This design was run with modified .lib files in place of the original ASAP7 PDK's. Gate delays, capacitances and power were changed (see the excerpt below), so these are not the results of the original ASAP7. The PDK's .lef, .gds and wire RC files are unchanged.

===== config.mk =====
export PLATFORM = asap7
export DESIGN_NAME = apb_master_bridge
export DESIGN_NICKNAME = d
export VERILOG_FILES = /design/src/rtl/apb_master_bridge_pkg.sv /design/src/rtl/apb_addr_decoder.sv /design/src/rtl/apb_master_bridge.sv
export SDC_FILE = /design/constraint.sdc
export NUM_CORES = 1
export LEC_CHECK = 0
export BC_NLDM_LIB_FILES = /design/modified/asap7sc7p5t_AO_RVT_FF_nldm_211120.lib /design/modified/asap7sc7p5t_INVBUF_RVT_FF_nldm_220122.lib /design/modified/asap7sc7p5t_OA_RVT_FF_nldm_211120.lib /design/modified/asap7sc7p5t_SIMPLE_RVT_FF_nldm_211120.lib /design/modified/asap7sc7p5t_SEQ_RVT_FF_nldm_220123.lib
export BUFFER_PORTS_ARGS = -buffer_cell BUFx2_ASAP7_75t_R
export CAP_MARGIN = 20
export CORE_MARGIN = 3
export CORE_UTILIZATION = 53
export CORNER = BC
export CTS_BUF_LIST = BUFx8_ASAP7_75t_R
export CTS_CLUSTER_SIZE = 30
export DETAILED_ROUTE_END_ITERATION = 10
export HOLD_SLACK_MARGIN = 6.0
export PLACE_DENSITY = 0.88
export SETUP_SLACK_MARGIN = 5.0
export SYNTH_ARGS = -nofsm -noshare
export SYNTH_HDL_FRONTEND = slang
export SYNTH_SLANG_ARGS = --single-unit

===== constraint.sdc =====
# times in ps, capacitances in fF
create_clock -name PCLK -period 530 [get_ports PCLK]
set_input_delay 26.5 -clock PCLK [delete_from_list [all_inputs] [get_ports PCLK]]
set_output_delay 26.5 -clock PCLK [all_outputs]
set_load 5 [all_outputs]

===== src/rtl/apb_master_bridge_pkg.sv =====
// apb_master_bridge_pkg: shared FSM states and address-map constants for the APB bridge
package apb_master_bridge_pkg;
  typedef enum logic [1:0] {IDLE, SETUP, ACCESS} state_t;
  localparam logic [19:0] BASE_PAGE = 20'h10000;
  localparam int PAGE_W = 12;
  localparam int DEF_TIMEOUT = 255;
endpackage


===== src/rtl/apb_addr_decoder.sv =====
// apb_addr_decoder: page decode of an APB address into a one-hot slave select plus PRDATA/PREADY mux
module apb_addr_decoder
  import apb_master_bridge_pkg::*;
#(
  parameter int NSLV = 4
) (
  input  logic [31:0]           i_addr,
  input  logic [NSLV-1:0][31:0] i_prdata,
  input  logic [NSLV-1:0]       i_pready,
  output logic [NSLV-1:0]       o_sel,
  output logic                  o_hit,
  output logic [31:0]           o_prdata,
  output logic                  o_pready
);
  logic w_unused_off;
  assign w_unused_off = ^i_addr[PAGE_W-1:0];
  // each slave owns one 4 KiB page starting at BASE_PAGE; only the selected slave's bus is forwarded
  always_comb begin
    o_sel = '0;
    o_prdata = '0;
    o_pready = 1'b0;
    for (int i = 0; i < NSLV; i++) begin
      if (i_addr[31:PAGE_W] == BASE_PAGE + 20'(i)) begin
        o_sel[i] = 1'b1;
        o_prdata = i_prdata[i];
        o_pready = i_pready[i];
      end
    end
    o_hit = |o_sel;
  end
endmodule


===== src/rtl/apb_master_bridge.sv =====
// apb_master_bridge: CPU request strobe to APB master with slave decode, wait states and access timeout
module apb_master_bridge
  import apb_master_bridge_pkg::*;
#(
  parameter int TIMEOUT = DEF_TIMEOUT,
  parameter int NSLV = 4
) (
  input  logic                  PCLK,
  input  logic                  PRESET,
  input  logic                  transfer,
  input  logic                  write,
  input  logic [31:0]           addr,
  input  logic [31:0]           wdata,
  output logic [31:0]           rdata,
  output logic                  ready,
  output logic                  slverr,
  output logic [31:0]           PADDR,
  output logic                  PWRITE,
  output logic [31:0]           PWDATA,
  output logic                  PENABLE,
  output logic [NSLV-1:0]       PSEL,
  input  logic [NSLV-1:0][31:0] PRDATA,
  input  logic [NSLV-1:0]       PREADY
);
  localparam int CW = $clog2(TIMEOUT + 1);
  state_t          r_state;
  logic [CW-1:0]   r_cnt;
  logic [31:0]     r_paddr;
  logic [31:0]     r_pwdata;
  logic            r_pwrite;
  logic            r_penable;
  logic            r_sel_en;
  logic [31:0]     r_rdata;
  logic            r_ready;
  logic            r_slverr;
  logic [NSLV-1:0] w_sel;
  logic            w_hit;
  logic [31:0]     w_prdata;
  logic            w_pready;
  logic            w_done;
  logic            w_err;
  logic            w_start;

  apb_addr_decoder #(.NSLV(NSLV)) u_dec (
    .i_addr  (r_paddr),
    .i_prdata(PRDATA),
    .i_pready(PREADY),
    .o_sel   (w_sel),
    .o_hit   (w_hit),
    .o_prdata(w_prdata),
    .o_pready(w_pready)
  );

  assign w_done  = (r_state == ACCESS) && (!w_hit || w_pready || r_cnt == CW'(TIMEOUT - 1));
  assign w_err   = !w_hit || !w_pready;
  assign w_start = transfer && (r_state == IDLE || w_done);

  assign PADDR   = r_paddr;
  assign PWRITE  = r_pwrite;
  assign PWDATA  = r_pwdata;
  assign PENABLE = r_penable;
  assign PSEL    = r_sel_en ? w_sel : '0;
  assign rdata   = r_rdata;
  assign ready   = r_ready;
  assign slverr  = r_slverr;

  // IDLE/SETUP/ACCESS sequencer; a completing ACCESS may chain straight into the next SETUP
  always_ff @(posedge PCLK or negedge PRESET) begin
    if (!PRESET) begin
      r_state   <= IDLE;
      r_cnt     <= '0;
      r_paddr   <= '0;
      r_pwdata  <= '0;
      r_pwrite  <= 1'b0;
      r_penable <= 1'b0;
      r_sel_en  <= 1'b0;
      r_rdata   <= '0;
      r_ready   <= 1'b0;
      r_slverr  <= 1'b0;
    end else begin
      if (w_start) begin
        r_paddr  <= addr;
        r_pwrite <= write;
        r_pwdata <= wdata;
      end
      r_state   <= w_start ? SETUP : (r_state == SETUP) ? ACCESS : w_done ? IDLE : r_state;
      r_cnt     <= (r_state == ACCESS) ? r_cnt + 1'b1 : '0;
      r_penable <= (r_state == SETUP) || (r_state == ACCESS && !w_done);
      r_sel_en  <= w_start || (r_state == SETUP) || (r_state == ACCESS && !w_done);
      r_ready   <= w_done;
      r_slverr  <= w_done && w_err;
      r_rdata   <= (w_done && !w_err && !r_pwrite) ? w_prdata : '0;
    end
  end
endmodule


===== asap7_excerpts/config.mk =====
# Excerpt of asap7/config.mk
# A value set with ?= is a default, which the design's own settings replace.
export DONT_USE_CELLS          = *x1p*_ASAP7* *xp*_ASAP7*
export DONT_USE_CELLS          += SDF* ICG*
export IO_PLACER_H             ?= M4
export IO_PLACER_V             ?= M5
export PLACE_DENSITY ?= 0.60
export MIN_ROUTING_LAYER       ?= M2
export MIN_CLK_ROUTING_LAYER   ?= M4
export MAX_ROUTING_LAYER       ?= M7

===== asap7_excerpts/tech.lef =====
# Excerpt of asap7/lef/asap7_tech_1x_201209.lef
LAYER M1
  TYPE ROUTING ;
  DIRECTION VERTICAL ;
  PITCH 0.036 ;
  WIDTH 0.018 ;
END M1
LAYER M2
  TYPE ROUTING ;
  DIRECTION HORIZONTAL ;
  WIDTH 0.018 ;
  PITCH 0.045 0.036 ;
END M2
LAYER M3
  TYPE ROUTING ;
  DIRECTION VERTICAL ;
  PITCH 0.036 ;
  WIDTH 0.018 ;
END M3
LAYER M4
  TYPE ROUTING ;
  DIRECTION HORIZONTAL ;
  PITCH 0.048 ;
  WIDTH 0.024 ;
END M4
LAYER M5
  TYPE ROUTING ;
  DIRECTION VERTICAL ;
  PITCH 0.048 ;
  WIDTH 0.024 ;
END M5
LAYER M6
  TYPE ROUTING ;
  DIRECTION HORIZONTAL ;
  PITCH 0.064 ;
  WIDTH 0.032 ;
END M6
LAYER M7
  TYPE ROUTING ;
  DIRECTION VERTICAL ;
  PITCH 0.064 ;
  WIDTH 0.032 ;
  TYPE ROUTING ;
  DIRECTION VERTICAL ;
END M7
# Excerpt of asap7/lef/asap7sc7p5t_28_R_1x_220121a.lef
SITE asap7sc7p5t
  CLASS CORE ;
  SIZE 0.054 BY 0.270 ;
END asap7sc7p5t

===== asap7_excerpts/setRC.tcl =====
# Excerpt of asap7/setRC.tcl
# kohm/um and fF/um, for estimates until the routed wires are extracted.
set_layer_rc -layer M2 -resistance 4.62311E-02 -capacitance 1.84542E-01
set_layer_rc -layer M3 -resistance 3.63251E-02 -capacitance 1.53955E-01
set_layer_rc -layer M4 -resistance 2.03083E-02 -capacitance 1.89434E-01
set_layer_rc -layer M5 -resistance 1.93005E-02 -capacitance 1.71593E-01
set_layer_rc -layer M6 -resistance 1.18619E-02 -capacitance 1.76146E-01
set_layer_rc -layer M7 -resistance 1.25311E-02 -capacitance 1.47030E-01
set_wire_rc -signal -resistance 3.23151E-02 -capacitance 1.73323E-01
set_wire_rc -clock -resistance 5.13971E-02 -capacitance 1.44549E-01

===== asap7_excerpts/modified/cells.lib =====
/* modified .lib: these are not the original PDK's values */
/* An excerpt, not the whole library; the values are the modified ones that the flow read. Cells:
   for some kinds of gate, the type with the most instances after synthesis of run 1. Some cells of
   the worst setup path after layout of run 1 are included. Some of that path's arcs have their
   delay table, with only the index points near the path's slews and loads. Where several tables fit
   an arc's edges, the slowest sets its delay; tables that set no delay on this path are left out.
   Further tables are examples, with their first few index points only. All files have the units and
   conditions of the first. Everything else is left out. */
/* /design/modified/asap7sc7p5t_AO_RVT_FF_nldm_211120.lib (modified) */
library (asap7sc7p5t_AO_RVT_FF_nldm_211120) {
  delay_model : table_lookup;
  capacitive_load_unit (1,ff);
  leakage_power_unit : "1pW";
  time_unit : "1ps";
  voltage_unit : "1V";
  input_threshold_pct_fall : 50;
  input_threshold_pct_rise : 50;
  nom_voltage : 0.77;
  output_threshold_pct_fall : 50;
  output_threshold_pct_rise : 50;
  slew_lower_threshold_pct_fall : 10;
  slew_lower_threshold_pct_rise : 10;
  slew_upper_threshold_pct_fall : 90;
  slew_upper_threshold_pct_rise : 90;
  lu_table_template (delay_template_7x7_x1) {
    variable_1 : input_net_transition;
    variable_2 : total_output_net_capacitance;
  }
  cell (AO21x1_ASAP7_75t_R) {
    area : 0.08748;
    leakage_power () {
      value : 91.8569;
    }
    pin (Y) {
      direction : output;
      function : "(A1 * A2) + (B)";
      max_capacitance : 46.08;
    }
    pin (A1) {
      direction : input;
      capacitance : 0.471206;
    }
    pin (A2) {
      direction : input;
      capacitance : 0.481971;
    }
    pin (B) {
      direction : input;
      capacitance : 0.482192;
    }
  }
  cell (AOI221x1_ASAP7_75t_R) {
    area : 0.20412;
    pin (Y) {
      direction : output;
      function : "(!A1 * !B1 * !C) + (!A1 * !B2 * !C) + (!A2 * !B1 * !C) + (!A2 * !B2 * !C)";
      max_capacitance : 46.08;
      timing () {
        related_pin : "C";
        timing_sense : negative_unate;
        timing_type : combinational;
        when : "(A1 * !A2 * B1 * !B2)";
        cell_fall (delay_template_7x7_x1) {
          index_1 ("10, 20, 40");
          index_2 ("1.44, 2.88");
          values ( \
            "10.4356, 15.0932", \
            "13.1125, 17.7818", \
            "16.9177, 22.8233" \
          );
        }
      }
    }
    pin (A1) {
      direction : input;
      capacitance : 0.741504;
    }
    pin (A2) {
      direction : input;
      capacitance : 0.706579;
    }
    pin (B1) {
      direction : input;
      capacitance : 0.743324;
    }
    pin (B2) {
      direction : input;
      capacitance : 0.71227;
    }
    pin (C) {
      direction : input;
      capacitance : 0.724539;
    }
  }
}
/* /design/modified/asap7sc7p5t_INVBUF_RVT_FF_nldm_220122.lib (modified) */
library (asap7sc7p5t_INVBUF_RVT_FF_nldm_211120) {
  lu_table_template (delay_template_7x7_x1) {
    variable_1 : input_net_transition;
    variable_2 : total_output_net_capacitance;
  }
  cell (BUFx2_ASAP7_75t_R) {
    area : 0.0729;
    leakage_power () {
      value : 160.91;
    }
    pin (Y) {
      direction : output;
      function : "A";
      max_capacitance : 92.16;
    }
    pin (A) {
      direction : input;
      capacitance : 0.571272;
    }
  }
  cell (BUFx3_ASAP7_75t_R) {
    area : 0.08748;
    pin (Y) {
      direction : output;
      function : "A";
      max_capacitance : 92.16;
      timing () {
        related_pin : "A";
        timing_sense : positive_unate;
        timing_type : combinational;
        cell_fall (delay_template_7x7_x1) {
          index_1 ("10, 20, 40");
          index_2 ("11.52, 23.04, 46.08");
          values ( \
            "20.1608, 28.1599, 43.9162", \
            "22.8874, 30.8801, 46.6198", \
            "27.2234, 35.254, 51.002" \
          );
        }
      }
    }
    pin (A) {
      direction : input;
      capacitance : 0.686578;
    }
  }
  cell (INVx1_ASAP7_75t_R) {
    area : 0.04374;
    leakage_power () {
      value : 42.0749;
    }
    pin (Y) {
      direction : output;
      function : "!A";
      max_capacitance : 46.08;
      timing () {
        related_pin : "A";
        timing_sense : negative_unate;
        timing_type : combinational;
        cell_rise (delay_template_7x7_x1) {
          index_1 ("20, 40, 80, 160");
          index_2 ("11.52, 23.04");
          values ( \
            "34.0663, 60.5028", \
            "40.375, 66.9172", \
            "52.5303, 79.1661", \
            "70.9252, 103.502" \
          );
        }
      }
    }
    pin (A) {
      direction : input;
      capacitance : 0.485438;
    }
  }
}
/* /design/modified/asap7sc7p5t_OA_RVT_FF_nldm_211120.lib (modified) */
library (asap7sc7p5t_OA_RVT_FF_nldm_211120) {
  lu_table_template (delay_template_7x7_x1) {
    variable_1 : input_net_transition;
    variable_2 : total_output_net_capacitance;
  }
  power_lut_template (power_template_7x7_x1) {
    variable_1 : input_transition_time;
    variable_2 : total_output_net_capacitance;
  }
  cell (OA21x2_ASAP7_75t_R) {
    area : 0.10206;
    leakage_power () {
      value : 132.6;
    }
    pin (Y) {
      direction : output;
      function : "(A1 * B) + (A2 * B)";
      max_capacitance : 92.16;
      timing () {
        related_pin : "B";
        timing_sense : positive_unate;
        timing_type : combinational;
        when : "(A1 * !A2)";
        cell_rise (delay_template_7x7_x1) {
          index_1 ("5, 10, 20");
          index_2 ("1.44, 2.88, 5.76");
          values ( \
            "16.545, 19.1469, 23.6132", \
            "17.4815, 20.0818, 24.5483", \
            "19.3102, 21.9068, 26.377" \
          );
        }
      }
      internal_power () {
        related_pin : "B";
        when : "(!A1 * A2)";
        rise_power (power_template_7x7_x1) {
          index_1 ("5, 10");
          index_2 ("1.44, 2.88, 5.76");
          values ( \
            "0.369237, 0.386324, 0.405366", \
            "0.359204, 0.375157, 0.395211" \
          );
        }
      }
    }
    pin (A1) {
      direction : input;
      capacitance : 0.457584;
    }
    pin (A2) {
      direction : input;
      capacitance : 0.479883;
    }
    pin (B) {
      direction : input;
      capacitance : 0.470878;
    }
  }
}
/* /design/modified/asap7sc7p5t_SIMPLE_RVT_FF_nldm_211120.lib (modified) */
library (asap7sc7p5t_SIMPLE_RVT_FF_nldm_250407) {
  lu_table_template (delay_template_7x7) {
    variable_1 : input_net_transition;
    variable_2 : total_output_net_capacitance;
  }
  power_lut_template (power_template_7x7) {
    variable_1 : input_transition_time;
    variable_2 : total_output_net_capacitance;
  }
  cell (AND3x1_ASAP7_75t_R) {
    area : 0.08748;
    cell_leakage_power : 81.8925;
    leakage_power () {
      value : 81.8925;
    }
    pin (Y) {
      direction : output;
      function : "(A * B * C)";
      max_capacitance : 46.08;
      timing () {
        related_pin : "A";
        timing_sense : positive_unate;
        timing_type : combinational;
        cell_rise (delay_template_7x7) {
          index_1 ("80, 160");
          index_2 ("1.44, 2.88");
          values ( \
            "27.0623, 31.0431", \
            "33.1632, 37.2233" \
          );
        }
      }
    }
    pin (A) {
      direction : input;
      capacitance : 0.627189;
    }
    pin (B) {
      direction : input;
      capacitance : 0.587949;
    }
    pin (C) {
      direction : input;
      capacitance : 0.6196;
    }
  }
  cell (NAND2x1_ASAP7_75t_R) {
    area : 0.08748;
    cell_leakage_power : 142.394;
    leakage_power () {
      value : 142.394;
    }
    pin (Y) {
      direction : output;
      function : "(!A) + (!B)";
      max_capacitance : 46.08;
      timing () {
        related_pin : "B";
        timing_sense : negative_unate;
        timing_type : combinational;
        cell_rise (delay_template_7x7) {
          index_1 ("20, 40, 80");
          index_2 ("0.72, 1.44, 2.88");
          values ( \
            "10.3476, 13.2252, 17.7827", \
            "13.7296, 17.4997, 23.4829", \
            "18.7971, 23.7613, 31.6047" \
          );
        }
      }
      internal_power () {
        related_pin : "B";
        rise_power (power_template_7x7) {
          index_1 ("5, 10, 20");
          index_2 ("0.72, 1.44, 2.88");
          values ( \
            "0.282301, 0.308647, 0.332752", \
            "0.257475, 0.280333, 0.306919", \
            "0.248699, 0.262373, 0.280718" \
          );
        }
      }
    }
    pin (A) {
      direction : input;
      capacitance : 0.884764;
    }
    pin (B) {
      direction : input;
      capacitance : 0.886051;
    }
  }
  cell (NOR2x1_ASAP7_75t_R) {
    area : 0.08748;
    cell_leakage_power : 78.4427;
    leakage_power () {
      value : 78.4427;
    }
    pin (Y) {
      direction : output;
      function : "(!A * !B)";
      max_capacitance : 46.08;
      timing () {
        related_pin : "A";
        timing_sense : negative_unate;
        timing_type : combinational;
        cell_rise (delay_template_7x7) {
          index_1 ("5, 10, 20");
          index_2 ("0.72, 1.44");
          values ( \
            "4.53052, 5.7919", \
            "5.3443, 6.64594", \
            "6.39271, 7.94462" \
          );
        }
      }
    }
    pin (A) {
      direction : input;
      capacitance : 0.904235;
    }
    pin (B) {
      direction : input;
      capacitance : 0.916478;
    }
  }
  cell (OR2x2_ASAP7_75t_R) {
    area : 0.08748;
    cell_leakage_power : 193.306;
    leakage_power () {
      value : 193.306;
    }
    pin (Y) {
      direction : output;
      function : "(A) + (B)";
      max_capacitance : 92.16;
      timing () {
        related_pin : "A";
        timing_sense : positive_unate;
        timing_type : combinational;
        cell_rise (delay_template_7x7) {
          index_1 ("5, 10");
          index_2 ("1.44, 2.88, 5.76");
          values ( \
            "13.998, 16.3062, 20.3753", \
            "15.5275, 17.8297, 21.9063" \
          );
        }
      }
    }
    pin (A) {
      direction : input;
      capacitance : 0.585601;
    }
    pin (B) {
      direction : input;
      capacitance : 0.583483;
    }
  }
  cell (TIEHIx1_ASAP7_75t_R) {
    area : 0.04374;
    cell_leakage_power : 1.83347;
    leakage_power () {
      value : 1.83347;
    }
    pin (H) {
      direction : output;
      function : "1";
    }
  }
  cell (XOR2x2_ASAP7_75t_R) {
    area : 0.16038;
    cell_leakage_power : 326.48;
    leakage_power () {
      value : 326.48;
    }
    pin (Y) {
      direction : output;
      function : "(A * !B) + (!A * B)";
      max_capacitance : 92.16;
      timing () {
        related_pin : "A";
        timing_sense : non_unate;
        timing_type : combinational;
        cell_rise (delay_template_7x7) {
          index_1 ("5, 10, 20");
          index_2 ("1.44, 2.88, 5.76");
          values ( \
            "17.3685, 19.3123, 22.6213", \
            "18.4717, 20.4187, 23.727", \
            "20.3905, 22.339, 25.6494" \
          );
        }
      }
    }
    pin (A) {
      direction : input;
      capacitance : 0.756828;
    }
    pin (B) {
      direction : input;
      capacitance : 0.822122;
    }
  }
}
/* /design/modified/asap7sc7p5t_SEQ_RVT_FF_nldm_220123.lib (modified) */
library (asap7sc7p5t_SEQ_RVT_FF_nldm_220123) {
  lu_table_template (delay_template_7x7) {
    variable_1 : input_net_transition;
    variable_2 : total_output_net_capacitance;
  }
  power_lut_template (passive_power_template_7x1) {
    variable_1 : input_transition_time;
  }
  cell (DFFASRHQNx1_ASAP7_75t_R) {
    area : 0.37908;
    leakage_power () {
      value : 381.342;
    }
    pin (QN) {
      direction : output;
      function : "IQN";
      max_capacitance : 46.08;
      timing () {
        related_pin : "CLK";
        timing_sense : non_unate;
        timing_type : rising_edge;
        cell_fall (delay_template_7x7) {
          index_1 ("10, 20, 40");
          index_2 ("0.72, 1.44");
          values ( \
            "36.1519, 39.879", \
            "38.814, 42.5352", \
            "42.7566, 46.4747" \
          );
        }
      }
    }
    pin (CLK) {
      direction : input;
      capacitance : 0.488057;
      internal_power () {
        when : "(!D * !RESETN * !SETN * !QN)";
        rise_power (passive_power_template_7x1) {
          index_1 ("5, 10, 20");
          values ( \
            "0.411435, 0.405482, 0.399716" \
          );
        }
      }
    }
    pin (D) {
      direction : input;
      capacitance : 0.604726;
    }
    pin (RESETN) {
      direction : input;
      capacitance : 0.778822;
    }
    pin (SETN) {
      direction : input;
      capacitance : 1.12953;
    }
    ff (IQN,IQNN) {
      clear : "!SETN";
      clocked_on : "CLK";
      next_state : "!D";
      preset : "!RESETN";
    }
  }
}

# results with the modified .lib
The excerpt's cells in the synthesized netlist of run 1 --
Cells by type:
- DFFASRHQNx1 | count 111, total area 42.078 sq um
- INVx1 | count 105, total area 4.593 sq um
- OA21x2 | count 99, total area 10.104 sq um
- NAND2x1 | count 71, total area 6.211 sq um
- AND3x1 | count 45, total area 3.937 sq um
- AO21x1 | count 34, total area 2.974 sq um
- BUFx2 | count 34, total area 2.479 sq um
- OR2x2 | count 4, total area 0.350 sq um
- XOR2x2 | count 2, total area 0.321 sq um
- AOI221x1 | count 1, total area 0.204 sq um
- NOR2x1 | count 1, total area 0.087 sq um
- TIEHIx1 | count 1, total area 0.044 sq um
- other types (13) | count 92, total area 10.206 sq um
- total | count 600, total area 83.587 sq um

Cell delays on the worst setup path of the routed design of run 1 --
Extracted parasitics: loads include the wires, and delays are computed at the effective capacitance, not at the whole load.
Launch: path type register to register, clock arrival at the launching flip-flop 36.8 ps
Arc by arc:
- DFFASRHQNx1 | pins CLK to QN, transitions rise to fall, input wire delay 0.0 ps, input transition 13.1 ps, output load 0.70 fF, cell delay 36.9 ps
- BUFx3 | pins A to Y, transitions fall to fall, input wire delay 0.0 ps, input transition 13.3 ps, output load 30.02 fF, cell delay 29.9 ps
- INVx1 | pins A to Y, transitions fall to rise, input wire delay 4.6 ps, input transition 53.5 ps, output load 18.71 fF, cell delay 57.4 ps
- AND3x1 | pins A to Y, transitions rise to rise, input wire delay 8.2 ps, input transition 112.5 ps, output load 1.45 fF, cell delay 29.5 ps
- AOI221x1 | pins C to Y, transitions rise to fall, input wire delay 0.1 ps, input transition 13.2 ps, output load 1.68 fF, cell delay 12.0 ps
- AO31x2 | pins A1 to Y, transitions fall to fall, input wire delay 0.1 ps, input transition 31.5 ps, output load 50.69 fF, cell delay 50.1 ps
- BUFx6f | pins A to Y, transitions fall to fall, input wire delay 15.0 ps, input transition 135.4 ps, output load 55.41 fF, cell delay 45.8 ps
- NAND2x1 | pins B to Y, transitions fall to rise, input wire delay 9.8 ps, input transition 58.8 ps, output load 0.86 fF, cell delay 16.9 ps
- OA21x2 | pins B to Y, transitions rise to rise, input wire delay 0.1 ps, input transition 18.6 ps, output load 0.82 fF, cell delay 17.9 ps
End of the path: arrival 371.3 ps, required time 553.1 ps, setup slack 181.8 ps

# results with the modified .lib
==> results of run 1 <==
placed cells by master, fill, tap and decap left out, types with 2 or more instances in the layout:
cell         instances
AND2x2              40
OR2x2                4
XOR2x2               2
OA21x2              99
OR3x1                3
INVx1              105
DFFASRHQNx1        111
OAI21x1              2
INVx4                2
TIEHIx1            111
NAND2x1             71
AND4x1               5
AO22x1              32
AND3x1              45
BUFx8                9
BUFx2              368
AO21x1              34
INVx2                3
BUFx3                4
layout make-up:
cell class                 count  area, um^2
sequential                   111        42.1
tie                          111        4.86
fill                         749        34.8
timing repair buffer         373        27.3
tap                           90        2.62
clock buffer                   9        1.57
multi-input combinational    345        33.9
inverter                     105        4.59
clock inverter                 6       0.423
Yosys cell counts:
cell and instances:
AND2x2 40, AND3x1 45, AND4x1 5, AND5x1 1, AND5x2 1, AO21x1 34, AO221x1 1, AO22x1 32
AO31x2 1, AOI221x1 1, BUFx2 34, BUFx4f 3, BUFx6f 1, DFFASRHQNx1 111, INVx1 105, NAND2x1 71
NOR2x1 1, OA21x2 99, OAI21x1 2, OR2x2 4, OR3x1 3, OR4x1 1, OR5x1 1, TIEHIx1 1
XOR2x2 2
flip-flops by register name, indices dropped and copies added, names as in the netlist:
name	flops
PADDR	32
r_cnt	8
rdata	32
r_state	2
PWDATA	32
ready	1
PWRITE	1
PENABLE	1
r_sel_en	1
slverr	1
kinds of logic after synthesis:
group	count (synthesis)	synth area share
AO/OA/AOI/OAI	170	0.216
XOR/XNOR	2	0.00384
buffers and inverters	143	0.0905
flip-flops	111	0.503
other	1	0.000523
AND/OR/NAND/NOR	173	0.185
routing by layer:
layer | vias to the layer above | wire length [um]
M3 | 691 | 1070
M2 | 3654 | 804
M6 | 0 | 3
M1 | 2735 | -
M7 | - | 0
M5 | 4 | 199
M4 | 109 | 790
worst max path at each step:
stage / from / end / slack, ps / cells past startpoint
2_1_floorplan: r_cnt[4]$_DFF_PN0_ / PADDR[16]$_DFFE_PN0P_ / 323 / 8
3_3_place_gp: PADDR[12]$_DFFE_PN0P_ / PWDATA[27]$_DFFE_PN0P_ / 200 / 8
3_5_place_dp: PADDR[12]$_DFFE_PN0P_ / PWDATA[24]$_DFFE_PN0P_ / 197 / 8
4_1_cts: PADDR[12]$_DFFE_PN0P_ / PWDATA[24]$_DFFE_PN0P_ / 194 / 8
5_1_grt: PADDR[12]$_DFFE_PN0P_ / PWDATA[8]$_DFFE_PN0P_ / 166 / 8
6_report: PADDR[12]$_DFFE_PN0P_ / PWDATA[11]$_DFFE_PN0P_ / 182 / 8
critical path, delay by kind of cell, from the launching register on:
kind / cells / cell delay [ps]
compound gates: 3 / 80
flops: 1 / 37
buf+inv: 3 / 133
simple gates: 2 / 46
through the flow:
| stage | utilization | std cells | power [mW] | hold slack (ps) |
|---|---|---|---|---|
| after floorplan | - | 710 | 1.38 | 10.4 |
| after global placement | 0.727 | 1070 | 1.59 | 36.9 |
| after detailed placement | 0.727 | 1070 | 1.60 | 37.2 |
| after CTS | 0.771 | 1150 | 1.81 | 9.78 |
| after global routing | 0.771 | 1150 | 1.87 | 9.60 |
| final | 0.771 | 1150 | 1.81 | 11.3 |
timing repair:
item,in CTS,in global routing
setup buffers,0,0
gates resized for setup,0,0
hold buffers,65,0
hold endpoints to repair,65,0
report_power, final:
| group | internal, mW | switching [mW] |
|---|---|---|
| logic | 0.537 | 0.464 |
| clock network | 0.104 | 0.100 |
| registers | 0.531 | 0.0774 |
==> flow_metrics.tcl, run 1 <==
set metrics [dict create \
    ir_worst_vdd_v 0.00486 \
    cts_tree "built" \
    cp_data_arrival_time_ps 371 \
    syn_inst 600 \
    use_m4 0.121 \
    diodes 0 \
    worstHoldPathCells 3 \
    die_h_um 18.6 \
    grt_pass1_wl_mm 4.13 \
    post_drt_wl_per_cell_um 2.49 \
    numCtsBuffers 9 \
    portBuffers 303 \
    finalCriticalPeriod_ps 348 \
    rows 45 \
    routed_wl_mm 2.87 \
    nNetsFinal 1256 \
    slew_headroom 0.460 \
    busiest_layer "M2" \
    rr_startpoint "PADDR[12]$_DFFE_PN0P_" \
    synth_top_cell_by_area "DFFASRHQNx1" \
    post-route-period-util 0.657 \
    min_from "PRDATA[16]" \
    final_hold_viol_count 0 \
    end_kind "flip-flop" \
    cp_slowest_cell "INVx1" \
    initial_core_util 0.549 \
    path_max_fanout 70 \
    drive_above_1_share 0.505 \
    synthesis.area_um2 83.6 \
    fin_area_um2 117 \
    die_area_um2 344 \
    synth_warnings 1 \
    hp-class "input port to flip-flop" \
    cts_root_buffer "BUFx8" \
    synth_cell_type_count 25 \
    power_leakage_nw 96.9 \
    gp_congestion 0.591 \
    max_freq_ghz 2.87 \
    ys_seq_area_frac 0.503 \
    placed_area_um2 111 \
    grt_max_degree 71 \
    cts.clk_slew.worst_paths_ps 13 \
    gr-usage-all-layers 0.0988 \
    cp_cell_sequence "BUFx3 -> INVx1 -> AND3x1 -> AOI221x1 -> AO31x2 -> BUFx6f -> NAND2x1 -> OA21x2" \
    powerDensity_mw_per_mm2 15500 \
    clock_latency_ps 37 \
    reg2reg_depth 8 \
    maxSlewViolCount 0 \
    tns_ps 0 \
    cts.path.max_buffers 2 \
    io_pins 304 \
    reg2reg_slack_ps 182 \
    core_area_um2 152 \
    syn_avg_cell_area_um2 0.139 \
    htreeDepth 3 \
    hpwl_mm 2.29 \
    reg2reg_to "PWDATA[11]$_DFFE_PN0P_" \
    slowest_delay_ps 57 \
    clkSinkCount 111 \
    ant_nets 0 \
    dr.pass1.iters 4 \
    ys_ff_latch 111 \
    place_ws_ps 197 \
    run_status "completed" \
    synth_top_cell_area_share 0.503 \
    viasPerCell 6.25 \
    crit_required_ps 553 \
    areaGrowthSynthToFinish_pct 40.4 \
    fin_ws_ps 182 \
    m2_usage 0.176 \
    dieWidth_um 18.6 \
    grt_pass1_vias 6996 \
    critPathLaunchType "flip-flop" \
    overflow 0 \
    worst_slew_pin_slew_ps 173 \
    route.detailed.drc 0 \
    finClkSkew_ps 2.61 \
    drtIter0Drc 261 \
    drv_cap 0 \
    holdPathEnd "rdata[16]$_DFF_PN0_" \
    m3_usage 0.157 \
    rsz0062_at_grt "no" \
    setup-violations-final 0 \
    yosys-top-cells-area "DFFASRHQNx1 50%, OA21x2 12%, NAND2x1 7.4%" \
    vias 7193 \
    crit_type "flip-flop to flip-flop" \
]
(Power assumes the default switching activity.)
==> run 2: changes to the inputs <==
--- a/config.mk
+++ b/config.mk
@@ -9,13 +9,13 @@
 export BUFFER_PORTS_ARGS = -buffer_cell BUFx2_ASAP7_75t_R
 export CAP_MARGIN = 20
 export CORE_MARGIN = 3
-export CORE_UTILIZATION = 53
+export CORE_UTILIZATION = 45
 export CORNER = BC
 export CTS_BUF_LIST = BUFx8_ASAP7_75t_R
 export CTS_CLUSTER_SIZE = 30
 export DETAILED_ROUTE_END_ITERATION = 10
 export HOLD_SLACK_MARGIN = 6.0
-export PLACE_DENSITY = 0.88
+export PLACE_DENSITY = 0.8
 export SETUP_SLACK_MARGIN = 5.0
 export SYNTH_ARGS = -nofsm -noshare
 export SYNTH_HDL_FRONTEND = slang
==> constraint.sdc (replaced) <==
# times in ps, capacitances in fF
create_clock -name PCLK -period 300 [get_ports PCLK]
set_input_delay 15 -clock PCLK [delete_from_list [all_inputs] [get_ports PCLK]]
set_output_delay 15 -clock PCLK [all_outputs]
set_load 5 [all_outputs]
# results with the modified .lib
==> run 2 against run 1 <==
Critical path depth fell by 1. Non-clock buffer count rose by 138. Final cell count is 13% higher. First-iteration DRC count decreased by 41%. Count of clock-buffer cells in the layout stayed put. Die area grew 12%. Combinational power increased by 82%. Critical endpoint is now PWDATA[16]$_DFFE_PN0P_. Largest power group unchanged.
==> flow_metrics.tcl, run 2 (synthesized netlist as in run 1, its figures left out) <==
set metrics [dict create \
    drtIter0Drc 154 \
    io_pins 304 \
    path_max_fanout 50 \
    pwr-share-seq 0.333 \
    drv_cap 0 \
    p_sw_frac 0.355 \
    clock_latency_ps 37 \
    dr.pass1.iters 4 \
    maxSlewViolCount 0 \
    dieWidth_um 19.6 \
    viasPerCell 6.02 \
    clkPwrFrac 0.111 \
    core_area_um2 179 \
    clkSinkCount 111 \
    routed_wl_mm 3.08 \
    vias 7804 \
    overflow 0 \
    gp_congestion 0.566 \
    final_cells 1297 \
    tns_ps 0 \
    cts_root_buffer "BUFx8" \
    finClkSkew_ps 2.90 \
    finalCriticalPeriod_ps 254 \
    cts.clk_slew.worst_paths_ps 13 \
    crit_type "flip-flop to flip-flop" \
    ant_nets 0 \
    ir_worst_vdd_v 0.00693 \
    route.detailed.drc 0 \
    cp_data_arrival_time_ps 279 \
    n_fill_cell 852 \
    rr_startpoint "r_cnt[4]$_DFF_PN0_" \
    placed_area_um2 112 \
    hold-worst-slack_ps 11.7 \
    areaGrowthSynthToFinish_pct 53.3 \
    diodes 0 \
    drive_above_1_share 0.560 \
    end_kind "flip-flop" \
    seqCellArea_um2 42.1 \
    slew_headroom 0.583 \
    max_freq_ghz 3.93 \
    crit_required_ps 324 \
    setup-violations-final 0 \
    hpwl_mm 2.35 \
    htreeDepth 3 \
    reg2reg_depth 7 \
    dp.cells 1083 \
    grt_pass1_wl_mm 4.45 \
    final_hold_viol_count 0 \
    layout_commonest_cell "BUFx2" \
    combPwrFrac 0.555 \
    fin_area_um2 128 \
    multi_input_area_um2 33.9 \
    gr-usage-all-layers 0.0939 \
    post-route-period-util 0.848 \
    rsz0062_at_grt "no" \
    post_cts_resized 0 \
    portBuffers 303 \
    final_cell_mix "501 x BUFx2, 111 x DFFASRHQNx1, 111 x TIEHIx1, 108 x INVx1, 99 x OA21x2" \
    hp-class "input port to async pin" \
    run_status "completed" \
    cts_tree "built" \
    rows 49 \
    crit_start "r_cnt[4]$_DFF_PN0_" \
    powerDensity_mw_per_mm2 25500 \
    numCtsBuffers 9 \
    initial_core_util 0.466 \
    worst_slew_pin_slew_ps 133 \
    p_int_mw 2.11 \
    post_drt_wl_per_cell_um 2.38 \
    cts.path.max_buffers 2 \
    critPathLaunchType "flip-flop" \
    grt_pass1_vias 7520 \
    power_switching_mw 1.16 \
    nNetsFinal 1394 \
    grt_max_degree 65 \
    die_area_um2 385 \
    power_leakage_nw 111 \
    die_h_um 19.6 \
]
-- run 2: changes by cell type in the layout (fill, tap and decap cells not counted), sizes merged --
cell  before  now
INV      111  112
BUF      382  520
-- run 2: repair_timing --
action / CTS / global route
setup buffers: 0 / 0
hold buffers: 196 / 2
endpoints found under the hold margin: 135 / 3
-- run 2: worst paths after layout --
check                                         end  slack, ps
hold reg to reg            r_state[0]$_DFFE_PN0P_         38
min in group PCLK           PADDR[14]$_DFFE_PN0P_         12
setup / recovery           PWDATA[16]$_DFFE_PN0P_         46
max in group asynchronous    PADDR[7]$_DFFE_PN0P_        199
hold / removal             PWDATA[23]$_DFFE_PN0P_         12
setup reg to reg           PWDATA[16]$_DFFE_PN0P_         46
-- run 2: final cells by class --
type                    instances  share of cell area
flip-flops and latches        111               0.328
repair buffers                511               0.295
multi-input cells             345               0.265
tie cells                     111              0.0379
inverters                     105              0.0358
well taps                      98              0.0223
clock buffers                   9              0.0123
clock inverters                 7             0.00353
-- run 2: power groups by stage --
stage	clock (mW)	combinational (mW)	sequential, mW
2_1_floorplan	0	1.38	1.06
3_3_place_gp	0	1.73	1.10
3_5_place_dp	0	1.75	1.10
4_1_cts	0.366	1.81	1.09
5_1_grt	0.384	1.88	1.10
6_report	0.365	1.82	1.09
-- run 2: metrics by stage --
step | total power [mW] | setup WS (ps) | util
floorplan | 2.44 | 93.3 | -
global placement | 2.83 | 63.2 | 0.623
detailed placement | 2.84 | 56.6 | 0.623
CTS | 3.26 | 55.4 | 0.714
global route | 3.36 | 39.4 | 0.714
finish | 3.27 | 45.5 | 0.714
-- run 2: critical path: stages, from the launching register on --
cell and delay, ps:
DFFASRHQNx1 47, OR4x1 31, OR5x1 36, AND2x2 16
AO31x2 30, BUFx6f 26, NAND2x1 18, OA21x2 18
-- run 2: metal layers --
metal  global-route usage  vias up  routed length, um
M4                 0.0982      111                731
M2                  0.172     3976                920
M6                      0        2                  0
M7                      0        -                  0
M5                 0.0392        2                194
M1                      -     3012                  -
M3                  0.160      701               1240
==> run 3: changes to the inputs <==
==> constraint.sdc (replaced) <==
# times in ps, capacitances in fF
create_clock -name PCLK -period 232 [get_ports PCLK]
set_input_delay 11.6 -clock PCLK [delete_from_list [all_inputs] [get_ports PCLK]]
set_output_delay 11.6 -clock PCLK [all_outputs]
set_load 5 [all_outputs]
# results with the modified .lib
==> run 3 against run 2 <==
Count of clock-buffer cells in the layout did not move. Final area rose by 4.2%. Fmax rose by 14%. Clock power rose by 46%. Register-to-register slack got worse by 37 ps. Largest cell class is now non-clock buffers.
==> flow_metrics.tcl, run 3 (synthesized netlist as in run 1, its figures left out) <==
set metrics [dict create \
    run_status "completed" \
    rsz0062_at_grt "no" \
    path_max_fanout 27 \
    die_h_um 19.6 \
    portBuffers 303 \
    max_freq_ghz 4.47 \
    cts_root_buffer "BUFx8" \
    finalCriticalPeriod_ps 224 \
    power_leakage_nw 116 \
    gr-usage-all-layers 0.0960 \
    io_pins 304 \
    vias 8263 \
    worst_slew_pin_slew_ps 95.0 \
    cts_tree "built" \
    crit_type "flip-flop to flip-flop" \
    post-route-period-util 0.965 \
    critPathLaunchType "flip-flop" \
    fin_area_um2 133 \
    ir_worst_vdd_v 0.00910 \
    finClkSkew_ps 3.66 \
    final_util 0.744 \
    grt_pass1_vias 7739 \
    grt_max_degree 53 \
    crit_required_ps 256 \
    htreeDepth 3 \
    drtIter0Drc 161 \
    final_cells 1351 \
    crit_start "r_cnt[5]$_DFF_PN0_" \
    core_area_um2 179 \
    die_area_um2 385 \
    min_from "addr[15]" \
    final_cell_mix "538 x BUFx2, 111 x DFFASRHQNx1, 111 x TIEHIx1, 105 x INVx1, 99 x OA21x2" \
    hpwl_mm 2.35 \
    dieWidth_um 19.6 \
    rr_startpoint "r_cnt[5]$_DFF_PN0_" \
    hold-worst-slack_ps 7.10 \
    areaGrowthSynthToFinish_pct 59.6 \
    n_fill_cell 781 \
    cp_data_arrival_time_ps 248 \
    drive_above_1_share 0.581 \
    clkSinkCount 111 \
    numCtsBuffers 9 \
    nNetsFinal 1448 \
    seqCellArea_um2 42.1 \
    grt_pass1_wl_mm 4.60 \
    viasPerCell 6.12 \
    clock_latency_ps 38 \
    placed_area_um2 112 \
    rows 49 \
    tns_ps 0 \
    end_kind "flip-flop" \
    ant_nets 0 \
    layout_commonest_cell "BUFx2" \
    post_drt_wl_per_cell_um 2.37 \
    final_hold_viol_count 0 \
    initial_core_util 0.466 \
    slew_headroom 0.703 \
    powerDensity_mw_per_mm2 32900 \
    multi_input_area_um2 34.0 \
    cts.clk_slew.worst_paths_ps 16 \
    dp.cells 1090 \
    dr.pass1.iters 4 \
    diodes 0 \
    maxSlewViolCount 0 \
    setup-violations-final 0 \
    overflow 0 \
    routed_wl_mm 3.20 \
    gp_congestion 0.558 \
    cts.path.max_buffers 2 \
    hp-class "input port to flip-flop" \
    route.detailed.drc 0 \
    drv_cap 0 \
]
## run 3: cell count changes in the layout (fill, tap and decap cells not counted)
cell,before,now
BUFx4f,0,1
INVx3,3,1
AND2x4,0,1
CKINVDCx10,0,1
BUFx4,0,1
BUFx6f,1,8
INVx1,108,105
BUFx24,1,0
INVx5,1,3
BUFx2,501,538
CKINVDCx6p67,0,2
AND2x2,40,39
BUFx3,8,17
## run 3: layer usage
layer  global-route usage  vias to the layer above  routed length [um]
M3                  0.163                      765                1320
M2                  0.175                     4260                 924
M4                  0.103                      116                 761
M6                      0                        0                   0
M5                 0.0402                        2                 200
M7                      0                        -                   0
M1                      -                     3120                   -
## run 3: final timing paths
check / to / slack, ps / cells past startpoint
worst max-delay path: PWDATA[27]$_DFFE_PN0P_ / 8 / 7
worst min-delay path: PADDR[15]$_DFFE_PN0P_ / 7 / 4
worst max register to register: PWDATA[27]$_DFFE_PN0P_ / 8 / 7
worst min register to register: r_state[0]$_DFFE_PN0P_ / 37 / 1
max in group asynchronous: PADDR[30]$_DFFE_PN0P_ / 194 / 4
min in group asynchronous: PWDATA[8]$_DFFE_PN0P_ / 12 / 4
## run 3: metrics by stage
stage                     power, mW  setup slack, ps
final                          4.38             8.07
after global routing           4.50             4.89
after CTS                      4.31             4.45
after detailed placement       3.69             11.4
after global placement         3.67             14.9
after floorplan                3.15             25.3
## run 3: power breakdown
group          total, mW  switching (mW)  internal, mW
clock              0.533           0.264         0.269
sequential          1.39           0.183          1.21
combinational       2.46            1.12          1.34
## run 3: repair_timing
| item | CTS | global route |
|---|---|---|
| gates cloned | 0 | 0 |
| endpoints found under the setup margin | 2 | 35 |
| hold buffers | 222 | 15 |
| endpoints found under the hold margin | 122 | 15 |
| pin swaps | 0 | 2 |
| gates resized for setup | 2 | 5 |
| setup buffers | 0 | 8 |
## run 3: cell type report
class                           instances  share of cell area
Clock inverter                          7              0.0107
Inverter                              105              0.0344
Sequential cell                       111               0.315
Multi-Input combinational cell        345               0.254
Tie cell                              111              0.0364
Timing Repair Buffer                  565               0.315
Clock buffer                            9              0.0118
Tap cell                               98              0.0214
## run 3: worst max-delay path, cell delays in order, from the launching register on
cell and delay, ps:
DFFASRHQNx1 45, OR4x1 29, OR5x1 36, AND2x2 16
AO31x2 25, BUFx6f 22, NAND2x1 12, OA21x2 17
